## src/rtl/axi4_lite_reg_slave.sv

```systemverilog
// rtl/axi4_lite_reg_slave.sv - AXI4-Lite register bank responder with byte strobes
// Optional build macro AXI4_LITE_REG_SLVERR_EN: bad addresses answer SLVERR instead of OKAY.
module axi4_lite_reg_slave #(
    parameter int                    ADDR_WIDTH = 32,
    parameter int                    DATA_WIDTH = 32,
    parameter int                    NUM_REGS   = 16,
    parameter logic [ADDR_WIDTH-1:0] BASE_ADDR  = '0
) (
    input  logic                           clk,
    input  logic                           rst,
    input  logic [ADDR_WIDTH-1:0]          awaddr,
    input  logic                           awvalid,
    output logic                           awready,
    input  logic [DATA_WIDTH-1:0]          wdata,
    input  logic [DATA_WIDTH/8-1:0]        wstrb,
    input  logic                           wvalid,
    output logic                           wready,
    output logic [1:0]                     bresp,
    output logic                           bvalid,
    input  logic                           bready,
    input  logic [ADDR_WIDTH-1:0]          araddr,
    input  logic                           arvalid,
    output logic                           arready,
    output logic [DATA_WIDTH-1:0]          rdata,
    output logic [1:0]                     rresp,
    output logic                           rvalid,
    input  logic                           rready,
    output logic [NUM_REGS*DATA_WIDTH-1:0] reg_q,
    output logic [NUM_REGS-1:0]            reg_wr
);
    localparam int IDX_W  = $clog2(NUM_REGS);
    localparam int STRB_W = DATA_WIDTH / 8;
    localparam logic [1:0] RESP_OKAY = 2'b00;
`ifdef AXI4_LITE_REG_SLVERR_EN
    localparam logic [1:0] RESP_BAD = 2'b10;
`else
    localparam logic [1:0] RESP_BAD = 2'b00;
`endif
    localparam logic [ADDR_WIDTH-1:0] SPAN = ADDR_WIDTH'(4 * NUM_REGS);

    logic [DATA_WIDTH-1:0] regs [NUM_REGS];
    logic                  aw_held, w_held, aw_ok;
    logic [IDX_W-1:0]      aw_idx;
    logic [DATA_WIDTH-1:0] w_data_q;
    logic [STRB_W-1:0]     w_strb_q;

    logic aw_fire, w_fire, ar_fire, b_fire, r_fire, commit;
    logic aw_held_n, w_held_n, bvalid_n, rvalid_n;
    logic [ADDR_WIDTH-1:0] aw_off, ar_off;
    logic aw_addr_ok, ar_addr_ok;

    // Offsets wrap modulo 2^ADDR_WIDTH, so addresses below BASE_ADDR decode as out of range.
    assign aw_off     = awaddr - BASE_ADDR;
    assign ar_off     = araddr - BASE_ADDR;
    assign aw_addr_ok = (aw_off < SPAN) && (aw_off[1:0] == 2'b00);
    assign ar_addr_ok = (ar_off < SPAN) && (ar_off[1:0] == 2'b00);

    always_comb begin
        aw_fire   = awready && awvalid;
        w_fire    = wready && wvalid;
        ar_fire   = arready && arvalid;
        b_fire    = bvalid && bready;
        r_fire    = rvalid && rready;
        commit    = aw_held && w_held && !bvalid;
        aw_held_n = aw_held;
        w_held_n  = w_held;
        bvalid_n  = bvalid;
        rvalid_n  = rvalid;
        if (aw_fire) aw_held_n = 1'b1;
        if (w_fire)  w_held_n  = 1'b1;
        if (commit) begin
            aw_held_n = 1'b0;
            w_held_n  = 1'b0;
            bvalid_n  = 1'b1;
        end else if (b_fire) begin
            bvalid_n = 1'b0;
        end
        if (ar_fire)     rvalid_n = 1'b1;
        else if (r_fire) rvalid_n = 1'b0;
    end

    // Ready outputs are registered copies of the next-state holding conditions.
    always_ff @(posedge clk or negedge rst) begin
        if (!rst) begin
            aw_held  <= 1'b0;
            w_held   <= 1'b0;
            aw_ok    <= 1'b0;
            aw_idx   <= '0;
            w_data_q <= '0;
            w_strb_q <= '0;
            awready  <= 1'b0;
            wready   <= 1'b0;
            arready  <= 1'b0;
            bvalid   <= 1'b0;
            bresp    <= RESP_OKAY;
            rvalid   <= 1'b0;
            rresp    <= RESP_OKAY;
            rdata    <= '0;
            reg_wr   <= '0;
            for (int i = 0; i < NUM_REGS; i++) regs[i] <= '0;
        end else begin
            aw_held <= aw_held_n;
            w_held  <= w_held_n;
            bvalid  <= bvalid_n;
            rvalid  <= rvalid_n;
            awready <= !aw_held_n && !bvalid_n;
            wready  <= !w_held_n && !bvalid_n;
            arready <= !rvalid_n;
            reg_wr  <= '0;
            if (aw_fire) begin
                aw_ok  <= aw_addr_ok;
                aw_idx <= aw_off[2 +: IDX_W];
            end
            if (w_fire) begin
                w_data_q <= wdata;
                w_strb_q <= wstrb;
            end
            if (commit) begin
                bresp <= aw_ok ? RESP_OKAY : RESP_BAD;
                if (aw_ok) begin
                    for (int b = 0; b < STRB_W; b++) begin
                        if (w_strb_q[b]) regs[aw_idx][8*b +: 8] <= w_data_q[8*b +: 8];
                    end
                    reg_wr <= NUM_REGS'(1) << aw_idx;
                end
            end
            // Nonblocking read of regs returns the pre-commit value on a same-edge collision.
            if (ar_fire) begin
                rresp <= ar_addr_ok ? RESP_OKAY : RESP_BAD;
                rdata <= ar_addr_ok ? regs[ar_off[2 +: IDX_W]] : '0;
            end
        end
    end

    for (genvar i = 0; i < NUM_REGS; i++) begin : g_flat
        assign reg_q[i*DATA_WIDTH +: DATA_WIDTH] = regs[i];
    end
endmodule

```

## config.mk

```make
export PLATFORM = asap7
export DESIGN_NAME = axi4_lite_reg_slave
export DESIGN_NICKNAME = d
export VERILOG_FILES = /design/src/rtl/axi4_lite_reg_slave.sv
export SDC_FILE = /design/constraint.sdc
export NUM_CORES = 1
export LEC_CHECK = 0
export BUFFER_PORTS_ARGS = -buffer_cell BUFx2_ASAP7_75t_R
export CORE_ASPECT_RATIO = 0.8
export CORE_MARGIN = 0.5
export CORE_UTILIZATION = 28
export CORNER = WC
export DETAILED_ROUTE_END_ITERATION = 10
export HOLD_SLACK_MARGIN = 8.0
export PLACE_DENSITY = 0.57
export SLEW_MARGIN = 40
export SYNTH_ARGS = -nofsm -noshare
export SYNTH_HDL_FRONTEND = slang
export SYNTH_SLANG_ARGS = --single-unit
```

## constraint.sdc

```tcl
# times in ps, capacitances in fF
create_clock -name clk -period 630 [get_ports clk]
set_input_delay 94.5 -clock clk [delete_from_list [all_inputs] [get_ports clk]]
set_output_delay 94.5 -clock clk [all_outputs]
set_load 10 [all_outputs]
```

==> qor.yml, run 1 <==
outcome: "finished, final reports clean"
vias: 38740
crit_path_frequent_cell: "BUFx3"
dpl_cell_area_um2: 559.6
post_cts_resized: 0
critPathKind: "reg2reg"
fin_crit_sh_pct: 85.82
place_hpwl_um: 12680
cts_made_buffers: 39
avgSynthCellArea_um2: 0.1373
clock_sinks: 608
m3_wirelength_um: 7812
synth_area_um2: 482.4
synth.distinct_cells: 29
rsz0062_at_grt: "no"
cts_setup_buffers: 0
synth-xor-area-share_pct: 0
io_pins: 676
overflow: 0
place_congestion: 0.5868
hp-start: "awaddr[4]"
finalHoldViolations: 0
fillerInstances: 8348
yosys_warnings: 1
drt-total-wl_um: 16470
final_util_pct: 34.22
dieArea_um2: 1807
first_global_vias: 32120
grt_max_degree: 69
ir_worst_vdd_mv: 2.165
cellPowerDensity_nw_per_um2: 4248
max_cap_violations: 0
startpoint: "aw_held"
clockBufferDepth: 3
antenna_left: 0
htree_levels: 2
wl_m4_um: 1681
wl_m2_um: 6423
grtUsageTotal_pct: 10.59
initial_utilization_pct: 28.14
critPathCaptureType: "flip-flop"
grt_pass1_wl_um: 22530
coreArea_um2: 1714
nets: 4896
seq_area_um2: 230.5
layout_common_cells: "BUFx2, NAND2x1, DFFASRHQNx1, TIEHIx1, INVx1"
dr.first_iter.drc_count: 871
fin_area_um2: 586.4
power.switching_mw: 1.042
layout_commonest_cell: "BUFx2"
drc: 0
internal_power_mw: 1.442
final_layout_size_suffix_gt1_share_pct: 38.07
start_kind: "flip-flop"
synth_fa_ha_area_share_pct: 0
synth_compound_area_share_pct: 21.76
holdWs_ps: 26.37
tns_ps: 0
leakagePower_nw: 7248
drv_slew: 0
p_total_mw: 2.491
max_stage_delay_ps: 115
slew_headroom_pct: 40.31
synth_comb_area_leader: "compound AO/OA/AOI/OAI gates"
viasPerCell: 7.505
path_clk_slew_ps: 21
period_needed_ps: 540.7
setup_viol: 0
yosysSeqAreaShare_pct: 47.78
insertion_delay_ps: 122
path_max_fanout: 10
multiInputGateArea_um2: 195.1
std_cell_rows: 137
crit_slowest_cell: "DFFASRHQNx1"
comb_power_share_pct: 35.2
hp-class: "in2reg"
synth-simple-area-share_pct: 18.69
crit_required_ps: 715
worstPathCellList: "INVx1, AND4x1, BUFx2, AND3x1, BUFx3, BUFx3, OA21x2"
areaGrowthSynthToFinish_pct: 21.58
n_antenna_cell: 0
hold_buffers: 38
p_seq_share_pct: 28.4
r2r-start: "aw_held"
arrival_ps: 626
drtPass1Iterations: 6
die_w_um: 47.40
skew_ps: 11.53
synthCells: 3512
cts_tree: "built"
die_h_um: 38.12
switching_share_pct: 41.82
io_buffers: 671
clock.fmax_ghz: 1.850
tightestPinTransition_ps: 191.0
pwr-share-clk_pct: 36.4
ys_seq_elements: 608
cts_root_buf: "BUFx16f"
wl_per_cell_um: 3.192
==> power groups by stage <==
stage	Clock (mW)	Combinational (mW)	Sequential, mW
2_1_floorplan	0	0.652	0.693
3_3_place_gp	0	0.797	0.751
3_5_place_dp	0	0.870	0.719
4_1_cts	0.912	0.875	0.707
5_1_grt	0.940	0.914	0.712
6_report	0.906	0.878	0.707
==> layout make-up <==
class | instances | area share [%]
Multi-Input combinational cell | 1988 | 33.27
Tap cell | 343 | 1.706
Tie cell | 612 | 4.565
Inverter | 583 | 4.368
Clock inverter | 17 | 0.2983
Clock buffer | 53 | 3.284
Timing Repair Buffer | 957 | 13.21
Sequential cell | 608 | 39.30
==> path summary, 6_finish.rpt <==
path                            depth (start not counted)  slack [ps]    endpoint
worst min register to register                          1          87      rvalid
max in group asynchronous                               6         395  reg_q[363]
worst min-delay path                                    3          26   aw_idx[2]
worst max register to register                          7          89  reg_q[213]
min in group asynchronous                               3          33  reg_q[181]
worst max-delay path                                    7          89  reg_q[213]
==> registers in the layout, indices dropped and copies added (netlist names) <==
register,count
reg_q,512
rdata,32
w_data_q,32
reg_wr,16
aw_idx,4
w_strb_q,4
arready,1
aw_held,1
aw_ok,1
awready,1
bvalid,1
rvalid,1
w_held,1
wready,1
==> through the flow <==
stage / worst slack (ps) / instances
final: 89.33 / 5161
after floorplan: 141.5 / 4122
after detailed placement: 92.32 / 5039
after CTS: 88.99 / 5147
after global placement: 87.68 / 4941
after global routing: 70.62 / 5161
==> worst max-delay path, delay by kind of cell, from the launching register on <==
| family | cells | cell delay, ps |
|---|---|---|
| flip-flops | 1 | 115 |
| AO/OA/AOI/OAI | 1 | 35 |
| AND/OR/NAND/NOR | 2 | 145 |
| buffers and inverters | 4 | 197 |
==> cell families after synthesis <==
kind of cell	count (synthesis)
buffers and inverters	914
AO/OA/AOI/OAI	982
AND/OR/NAND/NOR	1006
other	2
flip-flops	608
==> cell usage after synthesis <==
| library cell | n | share of area (%) |
|---|---|---|
| BUFx4f | 17 | 0.41 |
| AOI21x1 | 2 | 0.048 |
| AO221x2 | 21 | 0.70 |
| BUFx12f | 7 | 0.38 |
| AO221x1 | 2 | 0.060 |
| OA211x2 | 187 | 4.5 |
| DFFASRHQNx1 | 608 | 48 |
| AND4x1 | 10 | 0.21 |
| AND3x1 | 50 | 0.91 |
| AO21x1 | 142 | 2.6 |
| OR5x1 | 24 | 0.58 |
| BUFx3 | 95 | 1.7 |
| OAI21x1 | 57 | 1.4 |
| TIELOx1 | 1 | 0.0091 |
| OR2x2 | 3 | 0.054 |
| BUFx6f | 49 | 1.5 |
| AO222x2 | 26 | 0.94 |
| NOR2x1 | 178 | 3.2 |
| OR4x1 | 32 | 0.68 |
| OR3x1 | 16 | 0.29 |
| TIEHIx1 | 1 | 0.0091 |
| OA21x2 | 545 | 12 |
| BUFx2 | 163 | 2.5 |
| NOR2x2 | 14 | 0.42 |
| INVx3 | 1 | 0.015 |
| INVx1 | 581 | 5.3 |
| NAND2x1 | 674 | 12 |
| INVx2 | 1 | 0.012 |
| AND2x2 | 5 | 0.091 |
==> layer usage <==
metal,part of all wire (%),global-route usage [%],up-vias
M1,-,-,13100
M2,39,25.63,22340
M3,47,21.09,2759
M4,10,2.977,527
M5,3.3,2.068,4
M6,0.030,0.03083,2
M7,0,0,-
(Power assumes the default switching activity.)
==> inputs of run 2 (changes only) <==
--- a/config.mk
+++ b/config.mk
@@ -5,14 +5,15 @@
 export SDC_FILE = /design/constraint.sdc
 export NUM_CORES = 1
 export LEC_CHECK = 0
+export ABC_AREA = 1
 export BUFFER_PORTS_ARGS = -buffer_cell BUFx2_ASAP7_75t_R
 export CORE_ASPECT_RATIO = 0.8
 export CORE_MARGIN = 0.5
 export CORE_UTILIZATION = 28
 export CORNER = WC
 export DETAILED_ROUTE_END_ITERATION = 10
+export GPL_ROUTABILITY_DRIVEN = 0
 export HOLD_SLACK_MARGIN = 8.0
-export PLACE_DENSITY = 0.57
 export SLEW_MARGIN = 40
 export SYNTH_ARGS = -nofsm -noshare
 export SYNTH_HDL_FRONTEND = slang
==> run 2 against run 1 <==
  * Synthesized cell count up 4.1%
  * Largest power group unchanged
  * Clock skew is 1.6 ps higher
  * Critical endpoint is now reg_q[21]
  * Area after synthesis increased by 6.4%
  * Utilization grew 0.25 points
  * Cell area increased by 6.9%
  * Cell count is 3.9% higher
  * Combinational power down 15%
  * Critical path depth up 2
==> qor.yml, run 2 <==
yosysSeqAreaShare_pct: 44.93  # -2.9 points
comb_power_share_pct: 32.7  # -2.5 points
internal_power_mw: 1.340  # -7.1%
yosys_warnings: 1  # unchanged
final_util_pct: 34.47  # +0.25 points
switching_share_pct: 41.25  # -0.57 points
clock.fmax_ghz: 1.706  # -7.8%
insertion_delay_ps: 125  # +4 ps
layout_commonest_cell: "BUFx2"
areaGrowthSynthToFinish_pct: 22.25
ir_worst_vdd_mv: 2.555  # +18%
grtUsageTotal_pct: 11.05  # +0.46 points
fin_crit_sh_pct: 93.06  # +7.2 points
pwr-share-clk_pct: 39.5  # +3.1 points
hp-start: "wdata[23]"
outcome: "finished, final reports clean"
first_global_vias: 33920  # +5.6%
p_seq_share_pct: 27.8  # -0.6 points
io_buffers: 671  # unchanged
grt_pass1_wl_um: 24680  # +9.5%
rsz0062_at_grt: "no"
final_layout_size_suffix_gt1_share_pct: 22.52  # -16 points
io_pins: 676  # unchanged
tightestPinTransition_ps: 187.8  # -3.226 ps
synthCells: 3655  # +4.1%
hp-class: "in2reg"
post-synth-top-area-cell: "DFFASRHQNx1"
n_antenna_cell: 0  # unchanged
avgSynthCellArea_um2: 0.1404  # +2.2%
synth_area_leaders: "DFFASRHQNx1, OAI21x1, NAND2x1"
arrival_ps: 668  # +42 ps
clock_sinks: 608  # unchanged
whs_path_depth: 3  # unchanged
synth_area_um2: 513.0  # +6.4%
antenna_left: 0  # unchanged
critPathKind: "reg2reg"
cellPowerDensity_nw_per_um2: 3656  # -14%
vias: 40570  # +4.7%
wl_per_cell_um: 3.385  # +6.1%
synth_most_common_cell: "INVx1"
leakagePower_nw: 7311  # +0.87%
coreArea_um2: 1819  # +6.2%
path_clk_slew_ps: 22  # about the same
initial_utilization_pct: 28.20  # +0.051 points
clockBufferDepth: 3  # unchanged
place_hpwl_um: 13900  # +9.6%
drt-total-wl_um: 18150  # +10%
path_max_fanout: 13  # +3
largest_reg_flops: 512  # unchanged
drc: 0  # unchanged
tns_ps: 0  # unchanged
start_kind: "flip-flop"
dr.first_iter.drc_count: 641  # -26%
holdWs_ps: 23.48  # -2.893 ps
synth.top_cells.by_count: "INVx1, OAI21x1, DFFASRHQNx1, NAND2x1, NOR2x1"
slew_headroom_pct: 41.31  # +1.0 points
max_cap_violations: 0  # unchanged
regToRegSetupSlack_ps: 44  # -46 ps
drv_slew: 0  # unchanged
cts_made_buffers: 39  # unchanged
drtPass1Iterations: 4  # -2
ys_seq_elements: 608  # unchanged
dieArea_um2: 1919  # +6.2%
layout_common_cells: "BUFx2, OAI21x1, INVx1, DFFASRHQNx1, TIEHIx1"
cts_root_buf: "BUFx16f"
viasPerCell: 7.566  # +0.81%
r2r_cells: 9  # +2
finalHoldViolations: 0  # unchanged
synth_top_area_share_pct: 44.93  # -2.9 points
crit_required_ps: 711  # -4 ps
setup_viol: 0  # unchanged
ys_async_sr_fraction_pct: 100.0  # unchanged
std_cell_rows: 141  # +2.9%
fin_ws_ps: 43.74  # -45.59 ps
htree_levels: 2  # unchanged
overflow: 0  # unchanged
skew_ps: 13.12  # +1.593 ps
cts_tree: "built"
ys.flop_type: "DFFASRHQNx1"
die_w_um: 48.86  # +3.1%
power.switching_mw: 0.9459  # -9.2%
p_total_mw: 2.293  # -8.0%
grt_max_degree: 62  # -10%
hold_end: "w_data_q[23]"
period_needed_ps: 586.3  # +45.59 ps
r2r_end: "reg_q[21]"
die_h_um: 39.28  # +3.0%
dpl_worst_slack_ps: 48.53  # -43.79 ps
r2r-start: "aw_ok"
nets: 5089  # +3.9%
synth.distinct_cells: 32  # +10%
critPathCaptureType: "flip-flop"
run 2: power groups by stage:
stage               clock, mW  combinational [mW]  sequential [mW]
global placement            0               0.658            0.680
CTS                     0.909               0.731            0.639
floorplan                   0               0.539            0.647
global route            0.938               0.778            0.642
detailed placement          0               0.729            0.651
finish                  0.905               0.749            0.639
run 2: cell type report:
class / instances / area [um2]
repair buffers: 902 / 77.65
well taps: 353 / 10.29
multi-input cells: 2191 / 232.7
clock buffers: 57 / 19.65
flip-flops and latches: 608 / 230.5
fillers: 8618 / 1192
inverters: 628 / 28.02
tie cells: 612 / 26.77
clock inverters: 11 / 1.516
run 2: worst max path at each step:
stage               slack, ps    endpoint  startpoint  cells after the start
finish                     44   reg_q[21]       aw_ok                      9
global route               26   reg_q[20]       aw_ok                      9
CTS                        41   reg_q[21]       aw_ok                      7
detailed placement         49   reg_q[21]       aw_ok                      7
global placement           55   reg_q[19]       aw_ok                      7
floorplan                 184  reg_q[270]   aw_idx[3]                      9
run 2: metrics by stage:
step | std cells | instance area [um2]
detailed placement | 5241 | 596.7
global placement | 5177 | 588.3
finish | 5362 | 627.1
floorplan | 4265 | 539.7
CTS | 5321 | 618.8
global route | 5362 | 627.1
run 2: critical path, stage by stage (launching register included):
cell	delay (ps)
DFFASRHQNx1	98
INVx1	73
NAND2x2	40
BUFx2	74
NOR2x2	80
NAND2x2	53
BUFx6f	43
BUFx6f	37
NAND2x1	20
OAI21x1	13
run 2: metal layers:
layer  GRT usage [%]  wire (um)  share of wire, %  vias to the layer above
M1                 -          -                 -                    13550
M2             25.66       6723                37                    23500
M3             22.40       8734                48                     2936
M4             3.017       1840                10                      588
M5             2.932        843               4.6                        6
M6           0.05176          9             0.050                        0
M7                 0          0                 0                        -
run 2: repair_timing:
item,CTS,global route
endpoints found under the hold margin,45,8
gates resized for setup,0,0
setup buffers,0,0
hold buffers,12,1
run 2: cell families (layout without fill, tap and decap cells):
group                  after synthesis  in the layout  synth area share (%)
and+or+nand+nor                   1105           1105                 20.78
DFF                                608            608                 44.93
other                                2            612               0.01705
buffers and inverters              854           1598                 9.686
AOI/OAI and AO/OA                 1086           1086                 24.59
==> inputs of run 3 (changes only) <==
--- a/config.mk
+++ b/config.mk
@@ -9,7 +9,7 @@
 export BUFFER_PORTS_ARGS = -buffer_cell BUFx2_ASAP7_75t_R
 export CORE_ASPECT_RATIO = 0.8
 export CORE_MARGIN = 0.5
-export CORE_UTILIZATION = 28
+export CORE_UTILIZATION = 40
 export CORNER = WC
 export DETAILED_ROUTE_END_ITERATION = 10
 export GPL_ROUTABILITY_DRIVEN = 0
==> run 3 against run 2 <==
  * Combinational power fell by 2%
  * Cell count shrank 1.0%
  * Die area down 29%
  * Largest power group is now combinational logic
  * Worst setup slack worse by 13 ps
  * Routed wire length fell by 9.0%
  * Clock skew is 2.5 ps higher
  * Sequential share of layout area up 0.58 points
  * Flip-flop and latch count unchanged
  * Critical path depth fell by 3
==> qor.yml, run 3 (same netlist as run 2, synthesis figures left out) <==
outcome: "finished, final reports clean"
dieArea_um2: 1355  # -29%
period_needed_ps: 599.3  # +13.09 ps
die_w_um: 41.04  # -16%
die_h_um: 33.03  # -16%
whs_path_depth: 3  # unchanged
cts_tree: "built"
cp_top_family: "simple AND/OR/NAND/NOR gates"
fin_crit_sh_pct: 95.13  # +2.1 points
r2r_end: "reg_q[21]"
finalHoldViolations: 0  # unchanged
coreArea_um2: 1273  # -30%
layout_common_cells: "BUFx2, OAI21x1, INVx1"
grt_pass1_wl_um: 22900  # -7.2%
fin_area_um2: 617.3  # -1.6%
wl_m2_um: 5936  # -12%
skew_ps: 15.64  # +2.521 ps
std_cell_rows: 118  # -16%
final_util_pct: 48.49  # +14 points
crit_slowest_cell: "NAND2x2"
r2r_cells: 6  # -3
hold_end: "w_strb_q[0]"
hp-start: "wstrb[0]"
dpl_cell_area_um2: 591.1  # -0.94%
cts_root_buf: "BUFx8"
nets: 5091  # +0.039%
fin_ws_ps: 30.66  # -13.09 ps
crit_required_ps: 726  # +15 ps
critPathBufInv: 1  # -3
tns_ps: 0  # unchanged
insertion_delay_ps: 144  # +18 ps
n_antenna_cell: 0  # unchanged
areaGrowthSynthToFinish_pct: 20.34
largest_reg_flops: 512  # unchanged
path_clk_slew_ps: 24  # +2 ps
layout_commonest_cell: "BUFx2"
dr.first_iter.drc_count: 707  # +10%
p_total_mw: 2.085  # -9.1%
drv_slew: 0  # unchanged
slew_headroom_pct: 38.77  # -2.5 points
clock_sinks: 608  # unchanged
max_stage_delay_ps: 116  # +18 ps
ir_worst_vdd_mv: 1.689  # -34%
dpl.cell_count: 5155  # -1.6%
fin_cells: 5307  # -1.0%
vias: 40010  # -1.4%
first_global_vias: 33590  # -0.97%
drt-total-wl_um: 16520  # -9.0%
htree_levels: 2  # unchanged
hp-class: "in2reg"
place_hpwl_um: 12430  # -11%
setup_viol: 0  # unchanged
r2r-start: "aw_ok"
viasPerCell: 7.539  # -0.36%
io_buffers: 671  # unchanged
rsz0062_at_grt: "no"
path_max_fanout: 16  # +3
cellPowerDensity_nw_per_um2: 3377  # -7.6%
tightestPinTransition_ps: 195.9  # +8.137 ps
grt_max_degree: 71  # +15%
m3_wirelength_um: 8241  # -5.6%
grtUsageTotal_pct: 14.33  # +3.3 points
worstPathCellList: "INVx1, NAND2x2, NOR2x2, NAND2x2, NAND2x1, OAI21x1"
io_pins: 676  # unchanged
drc: 0  # unchanged
antenna_left: 0  # unchanged
start_kind: "flip-flop"
drtPass1Iterations: 4  # unchanged
final_layout_size_suffix_gt1_share_pct: 22.49  # -0.029 points
max_cap_violations: 0  # unchanged
initial_utilization_pct: 40.29  # +12 points
cts_setup_buffers: 0  # unchanged
leakagePower_nw: 7079  # -3.2%
wl_m4_um: 1695  # -7.9%
holdWs_ps: 17.03  # -6.443 ps
crit_path_frequent_cell: "NAND2x2"
wl_per_cell_um: 3.113  # -8.0%
clock.fmax_ghz: 1.668  # -2.2%
clockBufferDepth: 3  # unchanged
arrival_ps: 696  # +28 ps
critPathCaptureType: "flip-flop"
critPathKind: "reg2reg"
dpl_worst_slack_ps: 48.13  # -0.4007 ps
cts_made_buffers: 37  # -5.1%
regToRegSetupSlack_ps: 31  # -13 ps
overflow: 0  # unchanged
## run 3: cell count changes in the layout (fill, tap and decap cells not counted), sizes merged
cell / change
CKINVDC: -2
INV: +4
## run 3: power by group
part	internal, mW	switching (mW)
combinational	0.175	0.550
sequential	0.594	0.0421
clock	0.379	0.337
## run 3: worst max-delay path by stage
stage	depth (start not counted)	slack (ps)	from	to
after floorplan	9	184	aw_idx[3]	reg_q[270]
after global placement	6	56	aw_ok	reg_q[20]
after detailed placement	6	48	aw_ok	reg_q[21]
after CTS	6	41	aw_ok	reg_q[21]
after global routing	6	15	aw_ok	reg_q[20]
final	6	31	aw_ok	reg_q[21]
## run 3: metal layers
metal  GRT usage (%)  vias to the layer above
M7                 0                        -
M3             30.09                     2944
M6                 0                        0
M4             3.143                      635
M5             3.014                        2
M1                 -                    13550
M2             33.69                    22880
## run 3: what timing repair did
| item | 4_1_cts | 5_1_grt |
|---|---|---|
| endpoints found under the hold margin | 98 | 1 |
| hold buffers | 53 | 1 |
| endpoints found under the setup margin | 0 | 0 |
## run 3: area by class of cell
cell class,count,area [um2]
Inverter,628,27.99
Tie cell,612,26.77
Clock buffer,53,14.23
Multi-Input combinational cell,2191,232.7
Clock inverter,13,1.210
Fill cell,6863,655.8
Timing Repair Buffer,906,75.26
Sequential cell,608,230.5
Tap cell,296,8.631
## run 3: worst register-to-register path, delay by kind of cell, from the launching register on
family | cells | stage delay, ps
buffers and inverters | 1 | 68
AO/OA/AOI/OAI | 1 | 18
AND/OR/NAND/NOR | 4 | 383
flip-flops | 1 | 89
